### config.mk
export PLATFORM = ihp-sg13g2
export DESIGN_NAME = axi4_lite_read_slave_flat
export DESIGN_NICKNAME = d
export VERILOG_FILES = /design/src/rtl/axi4_lite_pkg.sv /design/src/rtl/axi4_lite_read_slave_if.sv /design/src/rtl/axi4_lite_addr_decode.sv /design/src/rtl/axi4_lite_read_slave.sv /design/src/flat_wrapper.sv
export SDC_FILE = /design/constraint.sdc
export NUM_CORES = 1
export LEC_CHECK = 0
export ABC_AREA = 1
export CAP_MARGIN = 10
export CORE_MARGIN = 20
export CORE_UTILIZATION = 45
export DETAILED_ROUTE_END_ITERATION = 12
export DONT_BUFFER_PORTS = 1
export PLACE_DENSITY = 0.64
export SLEW_MARGIN = 20
export SYNTH_ARGS = -nofsm -noshare
export SYNTH_HDL_FRONTEND = slang
export SYNTH_SLANG_ARGS = --single-unit
### constraint.sdc
create_clock -name clk -period 1.9 [get_ports clk]
set_input_delay 0.095 -clock clk [delete_from_list [all_inputs] [get_ports clk]]
set_output_delay 0.095 -clock clk [all_outputs]
set_load 0.03 [all_outputs]
### src/rtl/axi4_lite_pkg.sv
// Shared AXI4-Lite definitions used by both the read slave and the read master.
// Contents: response code enum and a helper that flags error responses.
package axi4_lite_pkg;

    typedef enum logic [1:0] {
        RESP_OKAY   = 2'b00,
        RESP_EXOKAY = 2'b01,
        RESP_SLVERR = 2'b10,
        RESP_DECERR = 2'b11
    } axi_resp_e;

    function automatic logic resp_is_error(input axi_resp_e resp);
        return (resp == RESP_SLVERR) || (resp == RESP_DECERR);
    endfunction

endpackage

### src/rtl/axi4_lite_read_slave_if.sv
// AXI4-Lite read channels (AR + R) bundled as one interface.
// Signals: araddr/arvalid/arready (address channel),
//          rdata/rresp/rvalid/rready (data channel).
// Modports: master drives AR and RREADY; slave drives ARREADY and the R payload.
interface axi4_lite_read_slave_if #(
    parameter int ADDR_WIDTH = 32,
    parameter int DATA_WIDTH = 32
);
    logic [ADDR_WIDTH-1:0] araddr;
    logic                  arvalid;
    logic                  arready;
    logic [DATA_WIDTH-1:0] rdata;
    logic [1:0]            rresp;
    logic                  rvalid;
    logic                  rready;

    modport master (
        output araddr, arvalid, rready,
        input  arready, rdata, rresp, rvalid
    );

    modport slave (
        input  araddr, arvalid, rready,
        output arready, rdata, rresp, rvalid
    );
endinterface

### src/rtl/axi4_lite_addr_decode.sv
// Combinational address check for the read slave.
// Ports:
//   addr     in   byte address to classify
//   resp     out  OKAY, SLVERR (misaligned) or DECERR (outside the memory window)
//   word_idx out  word index of addr relative to MEM_BASE
module axi4_lite_addr_decode
    import axi4_lite_pkg::*;
#(
    parameter int                    ADDR_WIDTH = 32,
    parameter logic [ADDR_WIDTH-1:0] MEM_BASE   = 32'h0000_0000,
    parameter int                    MEM_WORDS  = 1024
) (
    input  logic [ADDR_WIDTH-1:0]        addr,
    output axi_resp_e                    resp,
    output logic [$clog2(MEM_WORDS)-1:0] word_idx
);
    localparam int IDX_W = $clog2(MEM_WORDS);
    localparam logic [ADDR_WIDTH:0] WINDOW_BYTES = (ADDR_WIDTH+1)'(4 * MEM_WORDS);

    // One extra bit so neither the window end nor an address below the base
    // can wrap: addr < MEM_BASE leaves the offset at 2^ADDR_WIDTH or above,
    // which always exceeds the window size, so a single compare covers both ends.
    logic [ADDR_WIDTH:0] offset_ext;

    assign offset_ext = {1'b0, addr} - {1'b0, MEM_BASE};

    always_comb begin
        resp = RESP_OKAY;
        if (offset_ext >= WINDOW_BYTES) begin
            resp = RESP_DECERR;
        end else if (addr[1:0] != 2'b00) begin
            resp = RESP_SLVERR;
        end
    end

    assign word_idx = addr[IDX_W+1:2] - MEM_BASE[IDX_W+1:2];

endmodule

### src/rtl/axi4_lite_read_slave.sv
// AXI4-Lite read-only slave in front of a synchronous one-cycle-latency memory.
// Ports:
//   clk, rst      clock; asynchronous active-high reset
//   bus           AXI4-Lite read channels (slave modport)
//   mem_rd_en     one-cycle read strobe to the memory
//   mem_rd_addr   memory word index, valid while mem_rd_en is high
//   mem_rd_data   memory read data, valid the cycle after mem_rd_en
//   rd_err_count  saturating count of SLVERR/DECERR responses delivered
//
// state      | meaning
// ST_IDLE    | ARREADY high, waiting for an address
// ST_MEM_REQ | issue the single memory read strobe
// ST_MEM_CAP | capture memory data into the RDATA register
// ST_RESP    | RVALID high, hold response until RREADY
module axi4_lite_read_slave
    import axi4_lite_pkg::*;
#(
    parameter int                    ADDR_WIDTH = 32,
    parameter int                    DATA_WIDTH = 32,
    parameter logic [ADDR_WIDTH-1:0] MEM_BASE   = 32'h0000_0000,
    parameter int                    MEM_WORDS  = 1024
) (
    input  logic                         clk,
    input  logic                         rst,
    axi4_lite_read_slave_if.slave        bus,
    output logic                         mem_rd_en,
    output logic [$clog2(MEM_WORDS)-1:0] mem_rd_addr,
    input  logic [DATA_WIDTH-1:0]        mem_rd_data,
    output logic [7:0]                   rd_err_count
);
    localparam int IDX_W = $clog2(MEM_WORDS);

    typedef enum logic [1:0] {
        ST_IDLE,
        ST_MEM_REQ,
        ST_MEM_CAP,
        ST_RESP
    } state_e;

    state_e                state;
    state_e                state_next;
    logic [ADDR_WIDTH-1:0] addr_q;
    logic [ADDR_WIDTH-1:0] dec_addr;
    axi_resp_e             dec_resp;
    logic [IDX_W-1:0]      dec_idx;
    logic [DATA_WIDTH-1:0] rdata_q;
    axi_resp_e             rresp_q;
    logic                  arready;
    logic                  rvalid;
    logic                  ar_hs;
    logic                  r_hs;

    // Gated by rst so ARREADY stays low while reset is held and rises as
    // soon as it is released.
    assign arready = (state == ST_IDLE) && !rst;
    assign rvalid  = (state == ST_RESP);
    assign ar_hs   = bus.arvalid && arready;
    assign r_hs    = rvalid && bus.rready;

    assign bus.arready = arready;
    assign bus.rvalid  = rvalid;
    assign bus.rdata   = rdata_q;
    assign bus.rresp   = rresp_q;

    // A single decoder serves both jobs: in IDLE it classifies the live
    // address for the handshake, afterwards it produces the word index of
    // the latched address.
    assign dec_addr = (state == ST_IDLE) ? bus.araddr : addr_q;

    axi4_lite_addr_decode #(
        .ADDR_WIDTH (ADDR_WIDTH),
        .MEM_BASE   (MEM_BASE),
        .MEM_WORDS  (MEM_WORDS)
    ) u_addr_decode (
        .addr     (dec_addr),
        .resp     (dec_resp),
        .word_idx (dec_idx)
    );

    always_ff @(posedge clk or posedge rst) begin
        if (rst) begin
            state <= ST_IDLE;
        end else begin
            state <= state_next;
        end
    end

    always_comb begin
        state_next = state;
        case (state)
            ST_IDLE: begin
                if (ar_hs) begin
                    state_next = (dec_resp == RESP_OKAY) ? ST_MEM_REQ : ST_RESP;
                end
            end
            ST_MEM_REQ: state_next = ST_MEM_CAP;
            ST_MEM_CAP: state_next = ST_RESP;
            ST_RESP: begin
                if (r_hs) begin
                    state_next = ST_IDLE;
                end
            end
            default: state_next = ST_IDLE;
        endcase
    end

    assign mem_rd_en   = (state == ST_MEM_REQ);
    assign mem_rd_addr = mem_rd_en ? dec_idx : '0;

    always_ff @(posedge clk or posedge rst) begin
        if (rst) begin
            addr_q       <= '0;
            rdata_q      <= '0;
            rresp_q      <= RESP_OKAY;
            rd_err_count <= 8'h00;
        end else begin
            if (ar_hs) begin
                addr_q <= bus.araddr;
                if (dec_resp != RESP_OKAY) begin
                    rdata_q <= '0;
                    rresp_q <= dec_resp;
                end
            end
            if (state == ST_MEM_CAP) begin
                rdata_q <= mem_rd_data;
                rresp_q <= RESP_OKAY;
            end
            if (r_hs && resp_is_error(rresp_q) && (rd_err_count != 8'hFF)) begin
                rd_err_count <= rd_err_count + 8'd1;
            end
        end
    end

endmodule

### src/flat_wrapper.sv
// flat-port wrapper written by rule: the top's interface ports become plain ports
module axi4_lite_read_slave_flat import axi4_lite_pkg::*;
#(
    parameter int                    ADDR_WIDTH = 32,
    parameter int                    DATA_WIDTH = 32,
    parameter logic [ADDR_WIDTH-1:0] MEM_BASE   = 32'h0000_0000,
    parameter int                    MEM_WORDS  = 1024
)
  (clk, rst, mem_rd_en, mem_rd_addr, mem_rd_data, rd_err_count, bus_araddr, bus_arvalid, bus_rready, bus_arready, bus_rdata, bus_rresp, bus_rvalid);
  axi4_lite_read_slave_if #(.ADDR_WIDTH(ADDR_WIDTH), .DATA_WIDTH(DATA_WIDTH)) bus_i ();
  input  logic clk;
  input  logic rst;
  output logic mem_rd_en;
  output logic [$clog2(MEM_WORDS)-1:0] mem_rd_addr;
  input  logic [DATA_WIDTH-1:0] mem_rd_data;
  output logic [7:0] rd_err_count;
  input wire logic [$bits(bus_i.araddr)-1:0] bus_araddr;
  input wire logic [$bits(bus_i.arvalid)-1:0] bus_arvalid;
  input wire logic [$bits(bus_i.rready)-1:0] bus_rready;
  output wire logic [$bits(bus_i.arready)-1:0] bus_arready;
  output wire logic [$bits(bus_i.rdata)-1:0] bus_rdata;
  output wire logic [$bits(bus_i.rresp)-1:0] bus_rresp;
  output wire logic [$bits(bus_i.rvalid)-1:0] bus_rvalid;
  assign bus_i.araddr = bus_araddr;
  assign bus_i.arvalid = bus_arvalid;
  assign bus_i.rready = bus_rready;
  assign bus_arready = bus_i.arready;
  assign bus_rdata = bus_i.rdata;
  assign bus_rresp = bus_i.rresp;
  assign bus_rvalid = bus_i.rvalid;
  axi4_lite_read_slave #(.ADDR_WIDTH(ADDR_WIDTH), .DATA_WIDTH(DATA_WIDTH), .MEM_BASE(MEM_BASE), .MEM_WORDS(MEM_WORDS)) u_core (.clk(clk), .rst(rst), .bus(bus_i), .mem_rd_en(mem_rd_en), .mem_rd_addr(mem_rd_addr), .mem_rd_data(mem_rd_data), .rd_err_count(rd_err_count));
endmodule
==> results of run 1 <==
power breakdown:
group | total [mW] | switching [mW] | internal (mW)
Clock | 0.402 | 0.224 | 0.178
Sequential | 2.75 | 0.553 | 2.20
Combinational | 0.843 | 0.510 | 0.334
Total | 4.00 | 1.29 | 2.71
through the flow:
step	total power, mW	std cells	setup WS, ps	util	hold WS (ps)
6_report	4.00	349	440	0.577	73.0
5_1_grt	4.21	349	275	0.577	53.0
4_1_cts	4.03	349	409	0.577	58.4
3_5_place_dp	3.57	296	470	0.490	202
3_3_place_gp	3.55	296	546	0.490	199
2_1_floorplan	3.30	284	260	-	198
flip-flops by register name (all words and copies together), names as in the netlist:
signal	cells
u_core.rd_err_count	8
u_core.bus.rresp	2
u_core.bus.rdata	32
u_core.state	2
u_core.addr_q	10
area by class of cell:
class / instances / area (sq um)
fill: 478 / 4010
sequential: 54 / 2650
multi-input combinational: 194 / 1680
timing repair buffer: 71 / 898
clock buffer: 9 / 131
inverter: 19 / 103
clock inverter: 2 / 10.9
cell usage in the layout, fill, tap and decap left out, drive strengths merged:
cell / netlist / routed
a21o: 1 / 1
a21oi: 8 / 8
and2: 1 / 1
buf: 17 / 38
dfrbpq: 54 / 54
dlygate4sd3: 0 / 42
inv: 19 / 21
mux2: 3 / 3
nand2: 90 / 90
nand3: 8 / 8
nand4: 34 / 34
nor2: 36 / 36
nor2b: 5 / 5
nor3: 1 / 1
o21ai: 1 / 1
xnor2: 4 / 4
xor2: 2 / 2
cell families (layout without fill, tap and decap cells):
group,after synthesis,after routing,synth area share
muxes,3,3,0.0119
DFF,54,54,0.580
xor gates and xnor gates,6,6,0.0191
and+or+nand+nor,175,175,0.317
AOI/OAI and AO/OA,10,10,0.0207
buffers and inverters,36,101,0.0513
worst reg2reg max path: stages, from the launching register on:
cell and delay [ps]:
dfrbpq_1 210, nor2_1 110, inv_1 80, nor2_2 180
nand2_2 130, inv_1 90, nand2_2 100, buf_1 140
buf_1 170, nand4_1 70, nand2_1 60
worst paths after layout:
check	startpoint	end	slack, ps	cells past startpoint
max	u_core.state[1]	u_core.bus.rdata[17]	440	10
min	bus_arvalid	u_core.addr_q[4]	70	2
max reg2reg	u_core.state[1]	u_core.bus.rdata[17]	440	10
min reg2reg	u_core.addr_q[10]	u_core.addr_q[10]	290	2
max in group asynchronous	rst	u_core.rd_err_count[7]	1050	4
min in group asynchronous	rst	u_core.bus.rdata[6]	80	1
metal layers:
layer / wire (um) / vias to the layer above
Metal1: - / 1106
Metal3: 4370 / 26
Metal2: 5590 / 889
Metal5: 0 / -
Metal4: 161 / 0
==> results.sh, run 1 <==
export IMPL_grt_max_degree=9
export IMPL_rows=25
export IMPL_gr_total_overflow=0
export IMPL_cts_buffers=9
export IMPL_globalRoutemetal3Util=0.109
export IMPL_slew_violations=0
export IMPL_skew_ps=4.12
export IMPL_worstPathCellList="nor2_1, inv_1, nor2_2, nand2_2, inv_1, nand2_2, buf_1, buf_1, nand4_1, nand2_1"
export IMPL_ctsResizeCount=0
export IMPL_crit_path_max_incr_delay_ps=210
export IMPL_grt_use_metal2=0.191
export IMPL_core_area_sq_mm=0.00948
export IMPL_drv_fanout=0
export IMPL_drt_iter0_drc=155
export IMPL_die_h_um=141
export IMPL_use_metal4=0
export IMPL_tapCellCount=0
export IMPL_start_util=0.481
export IMPL_ioPinCount=123
export IMPL_rsz0062_at_grt="no"
export IMPL_area_delta_synth_final_pct=19.9
export IMPL_ys_ff_latch=54
export IMPL_drive_gt1_frac=0.0487
export IMPL_crit_fanout=8
export IMPL_clock_sinks=54
export IMPL_top_usage_layer="Metal2"
export IMPL_numPortBuffers=0
export IMPL_seq_area_frac_synth=0.580
export IMPL_gr_usage_all_layers=0.0722
export IMPL_synthFlopType="dfrbpq_1"
export IMPL_setup_violations=0
export IMPL_synth_nets=352
export IMPL_critPathTopFamily="simple AND/OR/NAND/NOR gates"
export IMPL_drc=0
export IMPL_num_nets_final=417
export IMPL_ys_warnings_count=1
export IMPL_place_congestion=0.538
export IMPL_post_dp_hpwl_um=7890
export IMPL_synthDistinctLibCells=20
export IMPL_period_minus_slack_ps=1460
export IMPL_clk_pin_slew_ps=50
export IMPL_drt_wirelength_per_cell_um=29.0
export IMPL_clockBufferDepth=2
export IMPL_max_slew_margin=0.843
export IMPL_max_freq_mhz=685
export IMPL_fin_crit_sh=0.769
export IMPL_clock_latency_ps=230
export IMPL_required_ps=2010
export IMPL_dieWidth_um=141
export IMPL_drv_cap=0
export IMPL_yosys_cell_count_top_type="nand2_1"
export IMPL_grt_antenna_before_repair=0
export IMPL_hp_class="in2reg"
export IMPL_cts_hold_repair_buffers=42
export IMPL_cts_root_buffer="buf_4"
export IMPL_hold_viol=0
export IMPL_first_global_vias=2191
export IMPL_peakVddDrop_mv=6.03
export IMPL_syn_instance_count=284
export IMPL_synth_top_area_share=0.580
export IMPL_h_tree_depth=3
export IMPL_drt_pass1_iter_count=4
export IMPL_crit_slowest_cell="dfrbpq_1"
export IMPL_antenna_cells=0
export IMPL_netlist_area_sq_mm=0.00456
export IMPL_design_area_sq_mm=0.00547
export IMPL_postCtsSetupRepairBufs=0
export IMPL_dr_total_vias=2021
export IMPL_tritoncts="built"
export IMPL_synth_top_cells_by_count="nand2_1, dfrbpq_1, nor2_1"
export IMPL_critPathLaunchType="register"
export IMPL_grt_first_pass_wirelength_um=15600
export IMPL_tightest_slew_ps=393
export IMPL_p_leak_nw=290
export IMPL_power_density_mw_per_mm2=730
export IMPL_avgSynthCellArea_sq_um=16.1
export IMPL_crit_path_end_kind="register"
export IMPL_path_class="reg2reg"
export IMPL_ys_top_cells_by_area="dfrbpq_1, nand2_1, nand4_1"
export IMPL_cp_num_buf_inv=4
export IMPL_wirelength_um=10100
export IMPL_synth_top_cell_by_area="dfrbpq_1"
export IMPL_fin_tns_setup_ps=0
export IMPL_viasPerCell=5.79
export IMPL_ant_nets=0
export IMPL_dieArea_sq_mm=0.0198
export IMPL_dpl_cell_area_sq_mm=0.00464
export IMPL_crit_arrival_ps=1570
export IMPL_status="complete, no violations"
Power figures use the tool's default switching activity.
==> run 2: changes to the inputs <==
Clock period 1.9 ns to 1.5 ns, I/O delays scaled along.
==> run 2 against run 1 <==
First-iteration DRC count fell by 37%. Via count rose by 4.1%. Critical path depth did not move. Sequential power rose by 25%. Die area did not move. Clock power rose by 27%. Sequential share of layout area fell by 0.90 points. Worst setup slack got worse by 130 ps. Worst hold slack got worse by 33 ps. Final area rose by 1.9%. Critical endpoint is now u_core.bus.rresp[1].
==> results.sh, run 2 (synthesis results as in run 1) <==
export IMPL_status="complete, no violations"
export IMPL_drive_gt1_frac=0.0470
export IMPL_die_h_um=141
export IMPL_dieWidth_um=141
export IMPL_drc=0
export IMPL_crit_arrival_ps=1290
export IMPL_rows=25
export IMPL_grt_first_pass_wirelength_um=15900
export IMPL_max_slew_margin=0.851
export IMPL_setup_violations=0
export IMPL_drv_fanout=0
export IMPL_wl_metal3_um=4490
export IMPL_first_global_vias=2181
export IMPL_wl_metal2_um=5950
export IMPL_crit_path_end_kind="register"
export IMPL_grt_max_degree=9
export IMPL_nFillCells=510
export IMPL_power_mw=5.12
export IMPL_drt_pass1_iter_count=4
export IMPL_ant_nets=0
export IMPL_core_area_sq_mm=0.00948
export IMPL_worstPathCellList="nor2_1, inv_1, nor2_2, nand2_2, inv_1, nand2_2, buf_1, nand2_1, nor2_1, nor2_1"
export IMPL_hp_class="in2reg"
export IMPL_period_minus_slack_ps=1190
export IMPL_wirelength_um=10600
export IMPL_clockBufferDepth=2
export IMPL_route_metal4_wl_um=153
export IMPL_drt_iter0_drc=98
export IMPL_tightest_slew_ps=374
export IMPL_ctsResizeCount=0
export IMPL_cp_num_buf_inv=3
export IMPL_post_dp_hpwl_um=8200
export IMPL_skew_ps=6.22
export IMPL_path_class="reg2reg"
export IMPL_clock_latency_ps=230
export IMPL_h_tree_depth=3
export IMPL_critPathLaunchType="register"
export IMPL_tapCellCount=0
export IMPL_area_delta_synth_final_pct=22.2
export IMPL_place_congestion=0.533
export IMPL_hold_viol=0
export IMPL_cts_root_buffer="buf_4"
export IMPL_clk_pin_slew_ps=50
export IMPL_layout_common_cells="nand2_1, dfrbpq_1, dlygate4sd3_1"
export IMPL_drt_wirelength_per_cell_um=29.3
export IMPL_peakVddDrop_mv=10.8
export IMPL_antenna_cells=0
export IMPL_critPathTopFamily="simple AND/OR/NAND/NOR gates"
export IMPL_required_ps=1610
export IMPL_crit_fanout=7
export IMPL_max_freq_mhz=843
export IMPL_largest_reg_flops=32
export IMPL_num_nets_final=430
export IMPL_rsz0062_at_grt="no"
export IMPL_fin_crit_sh=0.790
export IMPL_grt_antenna_before_repair=0
export IMPL_power_density_mw_per_mm2=918
export IMPL_fin_tns_setup_ps=0
export IMPL_crit_slowest_cell="dfrbpq_1"
export IMPL_dieArea_sq_mm=0.0198
export IMPL_viasPerCell=5.81
export IMPL_cts_buffers=9
export IMPL_tritoncts="built"
export IMPL_crit_path_max_incr_delay_ps=210
export IMPL_clock_sinks=54
export IMPL_gr_total_overflow=0
export IMPL_crit_top_cell="nor2_1"
export IMPL_drv_cap=0
export IMPL_gr_usage_all_layers=0.0743
export IMPL_slew_violations=0
export IMPL_mostFrequentLayoutCell="nand2_1"
export IMPL_start_util=0.481
export IMPL_p_leak_nw=275
export IMPL_dr_total_vias=2104
export IMPL_ioPinCount=123
export IMPL_numPortBuffers=0
## run 2: where the power goes
group / internal [mW] / total, mW / switching, mW
combinational: 0.453 / 1.18 / 0.729
sequential: 2.78 / 3.43 / 0.643
clock: 0.225 / 0.509 / 0.283
## run 2: metrics by stage
step / setup WS, ps / util / hold WS (ps) / area (sq um) / cells
final: 314 / 0.588 / 40.0 / 5570 / 362
after global routing: 144 / 0.588 / 31.1 / 5570 / 362
after detailed placement: 321 / 0.499 / 182 / 4730 / 308
after CTS: 300 / 0.588 / 33.1 / 5570 / 362
after floorplan: 330 / - / 178 / 4560 / 284
after global placement: 356 / 0.499 / 180 / 4730 / 308
## run 2: worst paths after layout
path	endpoint	from	slack (ps)	cells after the start
worst max-delay path	u_core.bus.rresp[1]	u_core.state[1]	310	10
worst min-delay path	u_core.state[0]	bus_rready	40	2
worst max register to register	u_core.bus.rresp[1]	u_core.state[1]	310	10
worst min register to register	u_core.addr_q[9]	u_core.addr_q[9]	300	2
max in group asynchronous	u_core.bus.rdata[21]	rst	390	5
min in group asynchronous	u_core.bus.rresp[0]	rst	400	2
## run 2: timing repair
item	CTS	global route
hold buffers	43	0
hold endpoints to repair	44	0
setup buffers	0	0
## run 2: routing by layer
metal | part of all wire | vias to the layer above | global-route usage
Metal5 | 0 | - | 0
Metal4 | 0.014 | 0 | 0
Metal3 | 0.42 | 29 | 0.109
Metal2 | 0.56 | 948 | 0.201
Metal1 | - | 1127 | -
## run 2: area by class of cell
| cell class | count | area, sq um | share of cell area |
|---|---|---|---|
| clock buffers | 9 | 131 | 0.0234 |
| clock inverters | 2 | 10.9 | 0.00195 |
| inverters | 19 | 105 | 0.0189 |
| multi-input cells | 194 | 1680 | 0.302 |
| flip-flops and latches | 54 | 2650 | 0.475 |
| repair buffers | 84 | 1000 | 0.179 |
==> run 3: changes to the inputs <==
Clock period 1.5 ns to 1.16 ns, I/O delays scaled along.
==> run 3 against run 2 <==
Critical path depth unchanged. Global-route usage up 0.14 points. Sequential share of layout area down 2.0 points. Worst setup slack worse by 200 ps. Critical path type unchanged.
==> results.sh, run 3 (synthesis results as in run 1) <==
export IMPL_status="complete, no violations"
export IMPL_required_ps=1270
export IMPL_grt_antenna_before_repair=0
export IMPL_drv_fanout=0
export IMPL_fin_crit_sh=0.900
export IMPL_setup_violations=0
export IMPL_r2r_end="u_core.bus.rdata[30]"
export IMPL_numPortBuffers=0
export IMPL_rsz0062_at_grt="no"
export IMPL_die_h_um=141
export IMPL_max_slew_margin=0.906
export IMPL_skew_ps=5.41
export IMPL_worstPathCellList="nor2_2, inv_2, nor2_2, nand2_2, inv_1, nand2_2, buf_8, buf_1, nand4_1, nand2_1"
export IMPL_largest_reg_flops=32
export IMPL_ant_nets=0
export IMPL_dieWidth_um=141
export IMPL_pre_cts_slack_ps=7.33
export IMPL_globalRoutemetal3Util=0.114
export IMPL_dieArea_sq_mm=0.0198
export IMPL_ioPinCount=123
export IMPL_crit_slowest_cell="dfrbpq_2"
export IMPL_rows=25
export IMPL_drt_iter0_drc=100
export IMPL_cts_root_buffer="buf_4"
export IMPL_max_freq_mhz=957
export IMPL_power_density_mw_per_mm2=1160
export IMPL_peakVddDrop_mv=16.6
export IMPL_place_congestion=0.533
export IMPL_grt_use_metal2=0.200
export IMPL_slew_violations=0
export IMPL_gr_usage_all_layers=0.0757
export IMPL_layout_common_cells="nand2_1, dfrbpq_1, buf_1"
export IMPL_area_delta_synth_final_pct=27.8
export IMPL_tapCellCount=0
export IMPL_nFillCells=491
export IMPL_utilization=0.615
export IMPL_cts_buffers=9
export IMPL_wirelength_um=10700
export IMPL_clock_sinks=54
export IMPL_crit_path_max_incr_delay_ps=210
export IMPL_use_metal4=0
export IMPL_reg2reg_slack_ps=120
export IMPL_drive_gt1_frac=0.106
export IMPL_dr_total_vias=2218
export IMPL_antenna_cells=0
export IMPL_p_leak_nw=265
export IMPL_mostFrequentLayoutCell="nand2_1"
export IMPL_gr_total_overflow=0
export IMPL_cp_num_buf_inv=4
export IMPL_drt_pass1_iter_count=4
export IMPL_tightest_slew_ps=236
export IMPL_num_nets_final=453
export IMPL_grt_first_pass_wirelength_um=16400
export IMPL_clock_latency_ps=230
export IMPL_top_usage_layer="Metal2"
export IMPL_h_tree_depth=3
export IMPL_first_global_vias=2305
export IMPL_fin_tns_setup_ps=0
export IMPL_period_minus_slack_ps=1040
export IMPL_post_dp_hpwl_um=8300
export IMPL_final_seq_area_sq_mm=0.00265
export IMPL_grt_max_degree=9
export IMPL_drt_wirelength_per_cell_um=27.8
export IMPL_power_mw=6.77
export IMPL_critPathTopFamily="simple AND/OR/NAND/NOR gates"
export IMPL_drc=0
export IMPL_clk_pin_slew_ps=50
export IMPL_path_class="reg2reg"
export IMPL_critPathLaunchType="register"
export IMPL_crit_arrival_ps=1160
export IMPL_clockBufferDepth=2
export IMPL_viasPerCell=5.76
export IMPL_drv_cap=0
export IMPL_start_util=0.481
export IMPL_setup_ws_ps=116
export IMPL_hp_class="in2async"
export IMPL_crit_fanout=7
export IMPL_multiInputGateArea_sq_mm=0.00169
export IMPL_hold_viol=0
export IMPL_crit_path_end_kind="register"
export IMPL_reg2reg_depth=10
export IMPL_core_area_sq_mm=0.00948
export IMPL_r2r_start="u_core.state[0]"
export IMPL_tritoncts="built"
## run 3: area by class of cell
type                       instances  share of cell area
sequential                        54               0.454
clock inverter                     2             0.00187
clock buffer                       9              0.0224
timing repair buffer             107               0.213
inverter                          19              0.0187
multi-input combinational        194               0.290
## run 3: timing repair
item                                    4_1_cts  5_1_grt
pin swaps                                     0        3
setup buffers                                 1        7
resized for setup                             1        7
endpoints found under the hold margin        42        1
hold buffers                                 42        1
endpoints found under the setup margin        2       38
## run 3: metal layers
layer   wire [um]  up-vias
Metal1          -     1172
Metal2       5850     1008
Metal3       4680       38
Metal4        163        0
Metal5          0        -
## run 3: power breakdown
| group | switching (mW) | internal [mW] |
|---|---|---|
| clock | 0.375 | 0.291 |
| sequential | 0.801 | 3.60 |
| combinational | 0.995 | 0.700 |
## run 3: metrics by stage
stage	hold slack (ps)	instance area, sq um	std cells
global placement	163	4920	324
global route	2.53	5830	385
floorplan	161	4560	284
detailed placement	163	4920	324
CTS	1.10	5760	378
finish	15.2	5830	385
## run 3: worst max-delay path by stage
stage                                       from                      to  slack, ps  cells after the start
after floorplan           u_core.rd_err_count[0]  u_core.rd_err_count[0]        0.9                      7
after global placement           u_core.state[1]    u_core.bus.rdata[21]        100                      8
after detailed placement         u_core.state[1]    u_core.bus.rdata[11]          7                     10
after CTS                        u_core.state[0]          mem_rd_addr[4]         10                      6
after global routing             u_core.state[0]          mem_rd_addr[9]          6                      6
final                            u_core.state[0]    u_core.bus.rdata[30]        120                     10
